**src/rtl/falafel_lsu.sv**
```systemverilog
// falafel_lsu: turns falafel_core header requests into single-port word accesses on the heap memory.
// Optional lock-retry backoff is built when FALAFEL_LSU_BACKOFF_EN is defined.

package falafel_pkg;
    localparam int DATA_W = 32;

    typedef logic [2:0] lsu_op_t;
    localparam lsu_op_t LSU_LOCK                    = 3'd0;
    localparam lsu_op_t LSU_UNLOCK                  = 3'd1;
    localparam lsu_op_t LSU_LOAD                    = 3'd2;
    localparam lsu_op_t LSU_EDIT_NEXT_ADDR          = 3'd3;
    localparam lsu_op_t LSU_EDIT_SIZE_AND_NEXT_ADDR = 3'd4;

    typedef struct packed {
        logic [DATA_W-1:0] addr;
        logic [DATA_W-1:0] size;
        logic [DATA_W-1:0] next_addr;
    } header_t;

    typedef struct packed {
        header_t header;
        lsu_op_t lsu_op;
        logic    val;
    } header_req_t;

    typedef struct packed {
        header_t header;
        logic    val;
    } header_rsp_t;
endpackage

module falafel_lsu #(
    parameter int                DATA_W         = falafel_pkg::DATA_W,
    parameter int                WORD_BYTES     = DATA_W / 8,
    parameter logic [DATA_W-1:0] LOCK_ADDR      = '0,
    parameter int                BACKOFF_CYCLES = 16
) (
    input  logic                     clk_i,
    input  logic                     rst_i,
    input  falafel_pkg::header_req_t req_from_core_i,
    output logic                     lsu_ready_o,
    output falafel_pkg::header_rsp_t rsp_to_core_o,
    output logic                     mem_req_o,
    input  logic                     mem_gnt_i,
    output logic                     mem_we_o,
    output logic [DATA_W-1:0]        mem_addr_o,
    output logic [DATA_W-1:0]        mem_wdata_o,
    input  logic                     mem_rvalid_i,
    input  logic [DATA_W-1:0]        mem_rdata_i,
    output logic                     mem_lock_o
);
    import falafel_pkg::*;

    // Header fields are sized by the package, so the two widths must agree.
    if (DATA_W != falafel_pkg::DATA_W || BACKOFF_CYCLES < 1) begin : g_bad_params
        $error("falafel_lsu: DATA_W must match falafel_pkg::DATA_W and BACKOFF_CYCLES must be >= 1");
    end

    typedef enum logic [3:0] {
        IDLE, LOCK_RD, LOCK_WR, LOCK_WAIT, LD_SIZE, LD_NEXT,
        WR_SIZE, WR_NEXT, UNLOCK_WR, RESP
    } state_t;

    state_t            r_state;
    logic              r_wait;      // 0: request phase, 1: waiting for rvalid
    header_t           r_hdr;
    logic              r_rsp_val;
    logic              r_mem_req;
    logic              r_mem_we;
    logic [DATA_W-1:0] r_mem_addr;
    logic [DATA_W-1:0] r_mem_wdata;
    logic              r_mem_lock;

`ifdef FALAFEL_LSU_BACKOFF_EN
    localparam int BO_W = (BACKOFF_CYCLES > 1) ? $clog2(BACKOFF_CYCLES) : 1;
    logic [BO_W-1:0] r_backoff;
`endif

    logic [DATA_W-1:0] w_req_next_ptr;
    logic [DATA_W-1:0] w_hdr_next_ptr;

    assign w_req_next_ptr = req_from_core_i.header.addr + DATA_W'(WORD_BYTES);
    assign w_hdr_next_ptr = r_hdr.addr + DATA_W'(WORD_BYTES);

    always_ff @(posedge clk_i) begin
        if (rst_i) begin
            r_state     <= IDLE;
            r_wait      <= 1'b0;
            r_hdr       <= '0;
            r_rsp_val   <= 1'b0;
            r_mem_req   <= 1'b0;
            r_mem_we    <= 1'b0;
            r_mem_addr  <= '0;
            r_mem_wdata <= '0;
            r_mem_lock  <= 1'b0;
`ifdef FALAFEL_LSU_BACKOFF_EN
            r_backoff   <= '0;
`endif
        end else begin
            r_rsp_val <= 1'b0;
            case (r_state)
                IDLE: begin
                    if (req_from_core_i.val) begin
                        r_hdr  <= req_from_core_i.header;
                        r_wait <= 1'b0;
                        case (req_from_core_i.lsu_op)
                            LSU_LOCK: begin
                                r_state    <= LOCK_RD;
                                r_mem_req  <= 1'b1;
                                r_mem_we   <= 1'b0;
                                r_mem_addr <= LOCK_ADDR;
                                r_mem_lock <= 1'b1;
                            end
                            LSU_UNLOCK: begin
                                r_state     <= UNLOCK_WR;
                                r_mem_req   <= 1'b1;
                                r_mem_we    <= 1'b1;
                                r_mem_addr  <= LOCK_ADDR;
                                r_mem_wdata <= '0;
                            end
                            LSU_LOAD: begin
                                r_state    <= LD_SIZE;
                                r_mem_req  <= 1'b1;
                                r_mem_we   <= 1'b0;
                                r_mem_addr <= req_from_core_i.header.addr;
                            end
                            LSU_EDIT_NEXT_ADDR: begin
                                r_state     <= WR_NEXT;
                                r_mem_req   <= 1'b1;
                                r_mem_we    <= 1'b1;
                                r_mem_addr  <= w_req_next_ptr;
                                r_mem_wdata <= req_from_core_i.header.next_addr;
                            end
                            LSU_EDIT_SIZE_AND_NEXT_ADDR: begin
                                r_state     <= WR_SIZE;
                                r_mem_req   <= 1'b1;
                                r_mem_we    <= 1'b1;
                                r_mem_addr  <= req_from_core_i.header.addr;
                                r_mem_wdata <= req_from_core_i.header.size;
                            end
                            default: begin
                                r_state   <= RESP;
                                r_rsp_val <= 1'b1;
                            end
                        endcase
                    end
                end

                RESP: r_state <= IDLE;

`ifdef FALAFEL_LSU_BACKOFF_EN
                LOCK_WAIT: begin
                    if (r_backoff == '0) begin
                        r_state    <= LOCK_RD;
                        r_mem_req  <= 1'b1;
                        r_mem_lock <= 1'b1;
                    end else begin
                        r_backoff <= r_backoff - 1'b1;
                    end
                end
`endif

                default: begin
                    // Every remaining state is a single memory access.
                    if (!r_wait) begin
                        if (mem_gnt_i) begin
                            r_mem_req <= 1'b0;
                            r_wait    <= 1'b1;
                        end
                    end else if (mem_rvalid_i) begin
                        r_wait <= 1'b0;
                        case (r_state)
                            LOCK_RD: begin
                                if (mem_rdata_i == '0) begin
                                    r_state     <= LOCK_WR;
                                    r_mem_req   <= 1'b1;
                                    r_mem_we    <= 1'b1;
                                    r_mem_wdata <= DATA_W'(1);
                                end else begin
`ifdef FALAFEL_LSU_BACKOFF_EN
                                    r_state    <= LOCK_WAIT;
                                    r_mem_lock <= 1'b0;
                                    r_backoff  <= BO_W'(BACKOFF_CYCLES - 1);
`else
                                    r_mem_req  <= 1'b1;
`endif
                                end
                            end
                            LD_SIZE: begin
                                r_hdr.size <= mem_rdata_i;
                                r_state    <= LD_NEXT;
                                r_mem_req  <= 1'b1;
                                r_mem_addr <= w_hdr_next_ptr;
                            end
                            LD_NEXT: begin
                                r_hdr.next_addr <= mem_rdata_i;
                                r_state         <= RESP;
                                r_rsp_val       <= 1'b1;
                            end
                            WR_SIZE: begin
                                r_state     <= WR_NEXT;
                                r_mem_req   <= 1'b1;
                                r_mem_addr  <= w_hdr_next_ptr;
                                r_mem_wdata <= r_hdr.next_addr;
                            end
                            LOCK_WR: begin
                                r_mem_lock <= 1'b0;
                                r_state    <= RESP;
                                r_rsp_val  <= 1'b1;
                            end
                            default: begin
                                r_state   <= RESP;
                                r_rsp_val <= 1'b1;
                            end
                        endcase
                    end
                end
            endcase
        end
    end

    assign lsu_ready_o          = (r_state == IDLE) && !rst_i;
    assign rsp_to_core_o.header = r_hdr;
    assign rsp_to_core_o.val    = r_rsp_val;
    assign mem_req_o            = r_mem_req;
    assign mem_we_o             = r_mem_we;
    assign mem_addr_o           = r_mem_addr;
    assign mem_wdata_o          = r_mem_wdata;
    assign mem_lock_o           = r_mem_lock;

endmodule
```
**config.mk**
```make
export PLATFORM = asap7
export DESIGN_NAME = falafel_lsu
export DESIGN_NICKNAME = d
export VERILOG_FILES = /design/src/rtl/falafel_lsu.sv
export SDC_FILE = /design/constraint.sdc
export NUM_CORES = 1
export LEC_CHECK = 0
export ABC_AREA = 1
export BUFFER_PORTS_ARGS = -buffer_cell BUFx2_ASAP7_75t_R
export CAP_MARGIN = 5
export CORE_ASPECT_RATIO = 1.1
export CORE_MARGIN = 1
export CORE_UTILIZATION = 56
export CORNER = BC
export DETAILED_ROUTE_END_ITERATION = 7
export PLACE_DENSITY = 0.9
export SYNTH_ARGS = -nofsm -noshare
export SYNTH_HDL_FRONTEND = slang
export SYNTH_SLANG_ARGS = --single-unit
export TNS_END_PERCENT = 5
```
**constraint.sdc**
```tcl
# times in ps, capacitances in fF
create_clock -name clk_i -period 284 [get_ports clk_i]
set_clock_uncertainty 20 [all_clocks]
set_input_delay 56.8 -clock clk_i [delete_from_list [all_inputs] [get_ports clk_i]]
set_output_delay 56.8 -clock clk_i [all_outputs]
set_load 2 [all_outputs]
```
==> impl_metrics.yaml, run 1 <==
power:
  power_frac_seq: 0.244
  combPwrFrac: 0.628
  clkPwrFrac: 0.128
  ir_drop_mv: 24.4
  swShare: 0.473
  p_int_mw: 3.45
  power_switching_mw: 3.09
  power.density_mw_per_mm2: 32300
  power_mw: 6.54
  power_leakage_nw: 119
clocking:
  cts_root_buf: "BUFx4"
  numCtsBuffers: 17
  htree_levels: 4
  cts_tree: "done"
  path_clk_slew_ps: 12
  clk_latency_ps: 65
  clockBufferDepth: 2
  clkSinkCount: 169
critical_path:
  cp.arrival_ps: 195
  critPathLaunchType: "register"
  r2r_slack_ps: 13
  cp_max_fo: 15
  reg2reg_to: "rsp_to_core_o[5]$_SDFFE_PP0P_"
  end_kind: "output pin"
  reg2reg_from: "r_state[1]$_SDFFE_PP0P_"
  path_class: "reg -> out"
  cp.required_ps: 207
  r2r_cells: 8
sta:
  setup_viol: 0
  rsz0062_at_grt: "no"
  max_slew_margin: 0.554
  min_period_over_period: 0.956
  max_freq_ghz: 3.68
  drv_slew: 0
  tightest_slew_ps: 143
  finalCriticalPeriod_ps: 272
  fin_tns_setup_ps: 0
  setup_slack_ps: 12.4
  finalHoldViolCount: 0
worst_hold_path:
  hold_start: "mem_gnt_i"
  holdPathEnd: "r_wait$_SDFFE_PP0P_"
  hold_depth: 4
  min_path_type: "in -> reg"
detailed_routing:
  viasPerCell: 7.65
  wl_m2_mm: 1.44
  ant_nets: 0
  top_layer_used: "M7"
  via_count: 14709
  routedWlPerCell_um: 2.45
  wl_mm: 4.72
  wl_m4_um: 729
  dr.pass1.iters: 4
  drt_iter0_drc: 319
  drc: 0
  wl_m3_mm: 2.34
synthesis:
  yosysTopAreaCell: "DFFHQNx1"
  yosys_register_bits: 169
  syn_inst: 1502
  yosys.cell_count.top_type: "INVx1"
  yosysTopAreaCellShare: 0.286
  synthDistinctLibCells: 30
  synthTopCellsByArea: "DFFHQNx1 29%, NAND2x1 12%, INVx1 6.6%"
  ys_seq_area_frac: 0.286
  ys_top_cells_by_count: "260 x INVx1, 230 x NAND2x1, 169 x DFFHQNx1, 101 x NOR2x1, 95 x AOI21x1"
  syn_avg_cell_area_um2: 0.115
  synth-async-reset-ratio: 0
  ys_warn_count: 1
  synth_nets: 1638
  synthFlopType: "DFFHQNx1"
  syn_area_um2: 173
final_layout:
  antenna_cells: 0
  final_nets: 1915
  final_cell_count_no_fill: 1924
  areaGrowthSynthToFinish_pct: 17.5
  drive_above_1_share: 0.302
floorplan:
  die_h_um: 20.4
  initial_core_util: 0.572
  rows: 67
  core_area_um2: 302
  die_w_um: 18.7
  io_pins: 301
  die_area_um2: 382
outcome:
  status: "completed"
place:
  dp_cells: 1886
  port_buffers: 300
  detailedPlacementHpwl_mm: 3.59
  gp_congestion: 0.602
  dp_slack_ps: 13.9
grt:
  grt_pass1_vias: 13630
  overflow: 0
  grt_max_degree: 69
  grt_use_total: 0.146
  grt_pass1_wl_mm: 7.08
run:
  maxCapViolations: 0
-- layout make-up --
| cell class | instances | area (um^2) |
|---|---|---|
| clock buffer | 26 | 4.96 |
| clock inverter | 4 | 0.321 |
| fill | 1492 | 99.1 |
| inverter | 265 | 11.7 |
| multi-input combinational | 971 | 105 |
| sequential | 169 | 49.3 |
| tap | 134 | 3.91 |
| timing repair buffer | 355 | 28.0 |
-- sequential cells by signal, summed over array words and instances (netlist names) --
| register | count |
|---|---|
| mem_addr_o | 32 |
| mem_lock_o | 1 |
| mem_req_o | 1 |
| mem_wdata_o | 32 |
| mem_we_o | 1 |
| r_rsp_val | 1 |
| r_state | 4 |
| r_wait | 1 |
| rsp_to_core_o | 96 |
-- metal layers --
metal | GRT usage | vias to the layer above
M4 | 0.0425 | 205
M1 | - | 5512
M7 | 0.00149 | -
M3 | 0.307 | 1360
M5 | 0.0414 | 2
M6 | 0 | 2
M2 | 0.317 | 7628
-- worst max-delay path by stage --
stage	start	to	slack, ps
floorplan	r_state[1]$_SDFFE_PP0P_	lsu_ready_o	14
global placement	req_from_core_i[2]	mem_addr_o[24]$_SDFFE_PP0P_	17
detailed placement	req_from_core_i[2]	mem_addr_o[23]$_SDFFE_PP0P_	14
CTS	r_state[1]$_SDFFE_PP0P_	lsu_ready_o	8
global route	r_state[2]$_SDFFE_PP0P_	lsu_ready_o	4
finish	r_state[1]$_SDFFE_PP0P_	lsu_ready_o	12
-- cell families after synthesis --
family                 after synthesis  synth area share
AO/OA/AOI/OAI                      457             0.324
XOR/XNOR                            12            0.0112
buffers and inverters              362             0.109
flip-flops                         169             0.286
AND/OR/NAND/NOR                    502             0.270
-- stage by stage --
| step | util | hold slack (ps) | instance area, um^2 |
|---|---|---|---|
| 6_report | 0.672 | 3.23 | 203 |
| 5_1_grt | 0.672 | 1.73 | 203 |
| 4_1_cts | 0.671 | 2.59 | 203 |
| 3_5_place_dp | 0.652 | 17.6 | 197 |
| 3_3_place_gp | 0.652 | 16.3 | 197 |
| 2_1_floorplan | - | 15.1 | 173 |
-- cells in the final DEF, fill, tap and decap left out, types with 2 or more instances in the layout --
master | synthesis | final
NOR2x1 | 101 | 99
AOI22x1 | 26 | 26
DFFHQNx1 | 169 | 168
OAI22x1 | 23 | 23
BUFx4f | 0 | 2
BUFx4 | 0 | 2
NOR2x2 | 3 | 5
AND3x1 | 52 | 52
BUFx6f | 0 | 15
NAND2x1 | 230 | 230
AND2x2 | 41 | 41
BUFx12 | 0 | 3
AO32x1 | 4 | 4
NOR3x1 | 5 | 5
XOR2x2 | 12 | 12
BUFx10 | 0 | 16
INVx1 | 260 | 260
AO22x1 | 19 | 19
INVx3 | 0 | 3
OA21x2 | 53 | 53
OR4x1 | 13 | 13
NAND3x1 | 15 | 15
NAND2x2 | 3 | 3
BUFx2 | 91 | 308
AO21x1 | 69 | 69
OAI21x1 | 71 | 71
BUFx24 | 0 | 2
AOI21x1 | 95 | 95
AOI211x1 | 63 | 63
OA211x2 | 33 | 33
AND4x1 | 36 | 36
INVx2 | 5 | 5
BUFx3 | 6 | 32
-- what timing repair did --
action,CTS,global route
cloned,0,1
endpoints found under the hold margin,4,0
pin swaps,1,0
hold buffers,6,0
resized for setup,3,0
endpoints found under the setup margin,1,1
setup buffers,1,0
-- power groups by stage --
stage,combinational [mW],clock [mW],sequential (mW)
after CTS,4.05,0.835,1.60
after floorplan,3.29,0,1.61
final,4.11,0.836,1.60
after global routing,4.26,0.863,1.61
after detailed placement,4.01,0,1.63
after global placement,3.98,0,1.62
-- worst max-delay path, cell delays in order (launching register included) --
cell and delay [ps]:
DFFHQNx1 40, AND3x4 27, NAND2x2 16, BUFx12f 19, NOR2x1 9, BUFx2 16
No activity file was read; power rests on OpenSTA's default activity.
==> run 2: changes to the inputs <==
- PLACE_DENSITY: 0.9 -> unset
- PLACE_DENSITY_LB_ADDON: unset -> 0.2
==> run 2 against run 1 <==
Clock power up 6.3%. Critical path depth unchanged. Worst setup slack worse by 7.7 ps. Combinational power rose by 3%. Design area grew 0.99%. Via count fell by 1.6%. Fmax decreased by 2.7%. Utilization rose by 0.67 points. Clock-buffer cell count fell by 3. Wire length down 1.2%. Register-to-register slack worse by 7 ps. Highest routed layer is now M6.
==> impl_metrics.yaml, run 2 (synthesized netlist as in run 1, its figures left out) <==
final_layout:
  mostFrequentLayoutCells: "306 x BUFx2, 260 x INVx1, 230 x NAND2x1"
  areaGrowthSynthToFinish_pct: 18.7
  final_nets: 1922
  multi_input_area_um2: 105
  fin_util: 0.678
  final_common_cell: "BUFx2"
  drive_above_1_share: 0.307
  num-fill-cells: 1700
  antenna_cells: 0
  design_area_um2: 205
  ff_latch_area_um2: 49.3
  final_cell_count_no_fill: 1933
  largest_reg_flops: 96
detailed_routing:
  via_count: 14467
  dr.pass1.iters: 4
  wl_m4_um: 534
  wl_m3_mm: 2.31
  routedWlPerCell_um: 2.41
  drc: 0
  wl_mm: 4.66
  viasPerCell: 7.48
  ant_nets: 0
  drt_iter0_drc: 248
  wl_m2_mm: 1.58
critical_path:
  reg2reg_to: "rsp_to_core_o[58]$_SDFFE_PP0P_"
  r2r_slack_ps: 6
  cp.required_ps: 207
  r2r_cells: 9
  cp_max_fo: 11
  cp.arrival_ps: 202
  path_class: "reg -> out"
  reg2reg_from: "r_state[1]$_SDFFE_PP0P_"
  end_kind: "output pin"
  critPathLaunchType: "register"
sta:
  setup_viol: 0
  max_slew_margin: 0.519
  finalHoldViolCount: 0
  min_period_over_period: 0.983
  tightest_slew_ps: 154
  max_freq_ghz: 3.58
  finalCriticalPeriod_ps: 279
  rsz0062_at_grt: "yes"
  drv_slew: 0
grt:
  grt_pass1_wl_mm: 7.05
  overflow: 0
  grt_pass1_vias: 13756
  grt_max_degree: 46
  grt-busiest-layer: "M2"
  use_m2: 0.319
  m3_usage: 0.305
  grt_use_total: 0.146
  grt_use_m4: 0.0349
clocking:
  clk_latency_ps: 66
  cts_tree: "done"
  clkSinkCount: 169
  path_clk_slew_ps: 13
  cts_root_buf: "BUFx4"
  numCtsBuffers: 17
  htree_levels: 4
  clockBufferDepth: 2
place:
  dp_cells: 1885
  gp_congestion: 0.579
  detailedPlacementHpwl_mm: 3.48
  placed_area_um2: 197
  port_buffers: 300
floorplan:
  die_area_um2: 382
  rows: 67
  core_area_um2: 302
  die_h_um: 20.4
  io_pins: 301
  initial_core_util: 0.572
  die_w_um: 18.7
power:
  ir_drop_mv: 17.7
  power_leakage_nw: 121
  power.density_mw_per_mm2: 32700
worst_hold_path:
  holdPathEnd: "mem_addr_o[1]$_SDFFE_PP0P_"
  min_path_type: "in -> reg"
  hold_start: "req_from_core_i[69]"
  hold_depth: 4
run:
  maxCapViolations: 0
outcome:
  status: "completed"
==> run 2: changes by cell type in the layout (fill, tap and decap cells not counted), sizes merged <==
cell / delta
BUF: +4
INV: +5
==> run 2: worst max-delay path, stage by stage, from the launching register on <==
cell and delay (ps):
DFFHQNx2 44, AND3x4 25, NAND2x2 13, BUFx24 23, NOR2x2 9, BUFx3 16
==> run 2: timing repair <==
action	CTS	global route
pin swaps	1	2
setup endpoints to repair	1	2
setup buffers	4	1
gates cloned	2	1
hold endpoints to repair	12	2
resized for setup	2	4
hold buffers	6	2
==> run 2: through the flow <==
stage          TNS, ps  setup WS [ps]  hold slack, ps  power [mW]
2_1_floorplan        0           14.3            15.1        4.90
3_3_place_gp         0           10.6            18.7        5.62
3_5_place_dp         0           6.88            19.3        5.64
4_1_cts              0           2.48           0.637        6.62
5_1_grt          -2.45          -1.53          0.0963        6.90
6_report             0           4.78            2.67        6.70
==> run 2: final cells by class <==
| cell class | instances | area share |
|---|---|---|
| Inverter | 265 | 0.0570 |
| Clock buffer | 23 | 0.0236 |
| Timing Repair Buffer | 362 | 0.144 |
| Sequential cell | 169 | 0.241 |
| Clock inverter | 9 | 0.00434 |
| Tap cell | 134 | 0.0191 |
| Multi-Input combinational cell | 971 | 0.512 |
==> run 2: power by group <==
group	internal [mW]	total, mW	switching [mW]
Combinational	1.66	4.22	2.56
Sequential	1.40	1.60	0.196
Clock	0.498	0.889	0.390
Total	3.56	6.70	3.15
==> run 2: how the worst max path moves through the flow <==
stage / start / cells after the start / endpoint
after global placement: r_state[1]$_SDFFE_PP0P_ / 8 / r_state[0]$_SDFFE_PP0P_
after floorplan: r_state[1]$_SDFFE_PP0P_ / 6 / lsu_ready_o
after CTS: r_state[3]$_SDFFE_PP0P_ / 5 / lsu_ready_o
after detailed placement: r_state[1]$_SDFFE_PP0P_ / 8 / r_state[3]$_SDFFE_PP0P_
final: r_state[1]$_SDFFE_PP0P_ / 5 / lsu_ready_o
after global routing: r_state[1]$_SDFFE_PP0P_ / 5 / lsu_ready_o
==> run 2: per-layer routing <==
| metal | part of all wire | up-vias |
|---|---|---|
| M1 | - | 5527 |
| M2 | 0.34 | 7692 |
| M3 | 0.50 | 1034 |
| M4 | 0.11 | 212 |
| M5 | 0.049 | 2 |
| M6 | 0.00021 | 0 |
| M7 | 0 | - |
==> run 3: changes to the inputs <==
==> constraint.sdc (replaced) <==
# times in ps, capacitances in fF
create_clock -name clk_i -period 284 [get_ports clk_i]
set_clock_uncertainty 20 [all_clocks]
set_input_delay 28.4 -clock clk_i [delete_from_list [all_inputs] [get_ports clk_i]]
set_output_delay 28.4 -clock clk_i [all_outputs]
set_load 2 [all_outputs]
==> run 3 against run 2 <==
Power is 7.2% higher. First-iteration DRC count up 30%. Combinational power rose by 8.1%. Register-to-register slack got worse by 2 ps. Fmax decreased by 0.21%. Die area stayed put. Wire length is 14% higher. Largest power group unchanged. Clock power rose by 15%. Clock-buffer cell count increased by 3. Global-route usage rose by 1.8 points. Worst setup slack worse by 0.58 ps. Critical endpoint is now rsp_to_core_o[61]$_SDFFE_PP0P_.
==> impl_metrics.yaml, run 3 (synthesized netlist as in run 1, its figures left out) <==
outcome:
  status: "completed"
detailed_routing:
  wl_m4_um: 742
  wl_mm: 5.31
  wl_m3_mm: 2.76
  viasPerCell: 7.33
  wl_m2_mm: 1.58
  drt_iter0_drc: 322
  routedWlPerCell_um: 2.35
  via_count: 16598
  dr.pass1.iters: 4
  top_layer_used: "M7"
  ant_nets: 0
  drc: 0
sta:
  min_period_over_period: 0.985
  drv_slew: 0
  rsz0062_at_grt: "no"
  finalCriticalPeriod_ps: 280
  fin_tns_setup_ps: 0
  tightest_slew_ps: 264
  finalHoldViolCount: 0
  max_freq_ghz: 3.57
  max_slew_margin: 0.175
  setup_slack_ps: 4.20
  setup_viol: 0
floorplan:
  initial_core_util: 0.572
  die_area_um2: 382
  rows: 67
  die_w_um: 18.7
  core_area_um2: 302
  io_pins: 301
  die_h_um: 20.4
critical_path:
  critPathLaunchType: "register"
  path_class: "reg -> reg"
  reg2reg_from: "r_state[1]$_SDFFE_PP0P_"
  cp_max_fo: 49
  crit_family: "simple AND/OR/NAND/NOR gates"
  reg2reg_to: "rsp_to_core_o[61]$_SDFFE_PP0P_"
  max_stage_delay_ps: 40
  path_cells: "AND3x4, NAND2x2, INVx2, BUFx6f, NAND2x1, AND4x1, BUFx2, AOI211x1, BUFx2"
  cpMostUsedCell: "BUFx2"
  critPathSlowestCell: "DFFHQNx1"
  cp.required_ps: 323
  worst-path-buf-inv: 4
  end_kind: "register"
  r2r_slack_ps: 4
  cp.arrival_ps: 319
  r2r_cells: 9
clocking:
  numCtsBuffers: 17
  path_clk_slew_ps: 18
  clkSinkCount: 169
  cts_root_buf: "BUFx4"
  clockBufferDepth: 2
  cts_tree: "done"
  clk_latency_ps: 65
  htree_levels: 4
final_layout:
  mostFrequentLayoutCells: "638 x BUFx2, 260 x INVx1, 230 x NAND2x1"
  drive_above_1_share: 0.415
  antenna_cells: 0
  largest_reg_flops: 96
  final_common_cell: "BUFx2"
  areaGrowthSynthToFinish_pct: 33.4
  final_cell_count_no_fill: 2265
  final_nets: 2254
place:
  port_buffers: 300
  detailedPlacementHpwl_mm: 3.46
  dp_slack_ps: 22.1
  dp_cells: 1883
  gp_congestion: 0.590
worst_hold_path:
  min_path_type: "in -> reg"
  hold_start: "req_from_core_i[83]"
  hold_depth: 5
  holdPathEnd: "rsp_to_core_o[80]$_SDFFE_PP0P_"
power:
  ir_drop_mv: 16.7
  power_leakage_nw: 140
  power.density_mw_per_mm2: 31200
grt:
  grt_max_degree: 99
  grt_pass1_wl_mm: 7.97
  overflow: 0
  grt_use_total: 0.164
  grt_pass1_vias: 15624
run:
  maxCapViolations: 0
run 3: worst min-delay path: cells and delay by family:
family / cells / cell delay [ps]
AOI/OAI and AO/OA: 1 / 23
buffers and inverters: 3 / 40
and+or+nand+nor: 1 / 7
run 3: layer usage:
metal | vias up | track usage
M1 | 6191 | -
M2 | 8653 | 0.334
M3 | 1518 | 0.367
M4 | 232 | 0.0443
M5 | 2 | 0.0411
M6 | 2 | 0.000167
M7 | - | 0.000743
run 3: layout make-up:
cell class              instances  area (um^2)
flip-flops and latches        169         49.3
inverters                     265         11.7
clock buffers                  26         6.09
well taps                     134         3.91
repair buffers                694         53.5
fillers                      1460         71.7
multi-input cells             971          105
clock inverters                 6        0.846
run 3: worst max-delay path by stage:
stage,from,end,slack (ps),cells after the start
6_report,r_state[1]$_SDFFE_PP0P_,rsp_to_core_o[61]$_SDFFE_PP0P_,4,9
5_1_grt,r_state[1]$_SDFFE_PP0P_,lsu_ready_o,0.6,5
4_1_cts,r_state[0]$_SDFFE_PP0P_,lsu_ready_o,2,4
3_5_place_dp,r_state[1]$_SDFFE_PP0P_,rsp_to_core_o[56]$_SDFFE_PP0P_,22,10
3_3_place_gp,r_state[1]$_SDFFE_PP0P_,rsp_to_core_o[55]$_SDFFE_PP0P_,24,10
2_1_floorplan,r_state[3]$_SDFFE_PP0P_,mem_wdata_o[10]$_SDFFE_PP0P_,31,10
run 3: through the flow:
stage	util	power, mW	hold slack [ps]	instance area, um^2
floorplan	-	4.90	10.5	173
global placement	0.650	5.60	18.6	196
detailed placement	0.650	5.63	18.2	196
CTS	0.757	6.95	0.0515	229
global route	0.762	7.36	0.0135	230
finish	0.762	7.19	1.52	230
run 3: repair_timing:
item,in CTS,in global routing
resized for setup,0,19
setup endpoints to repair,1,24
setup buffers,0,7
endpoints found under the hold margin,168,0
hold buffers,339,0
cloned,2,2
pin swaps,0,6
run 3: power breakdown:
part	total (mW)	switching (mW)	internal (mW)	leakage [nW]
sequential	1.60	0.204	1.40	27.5
combinational	4.56	2.69	1.87	106
clock	1.02	0.391	0.628	6.44
total	7.19	3.28	3.90	140
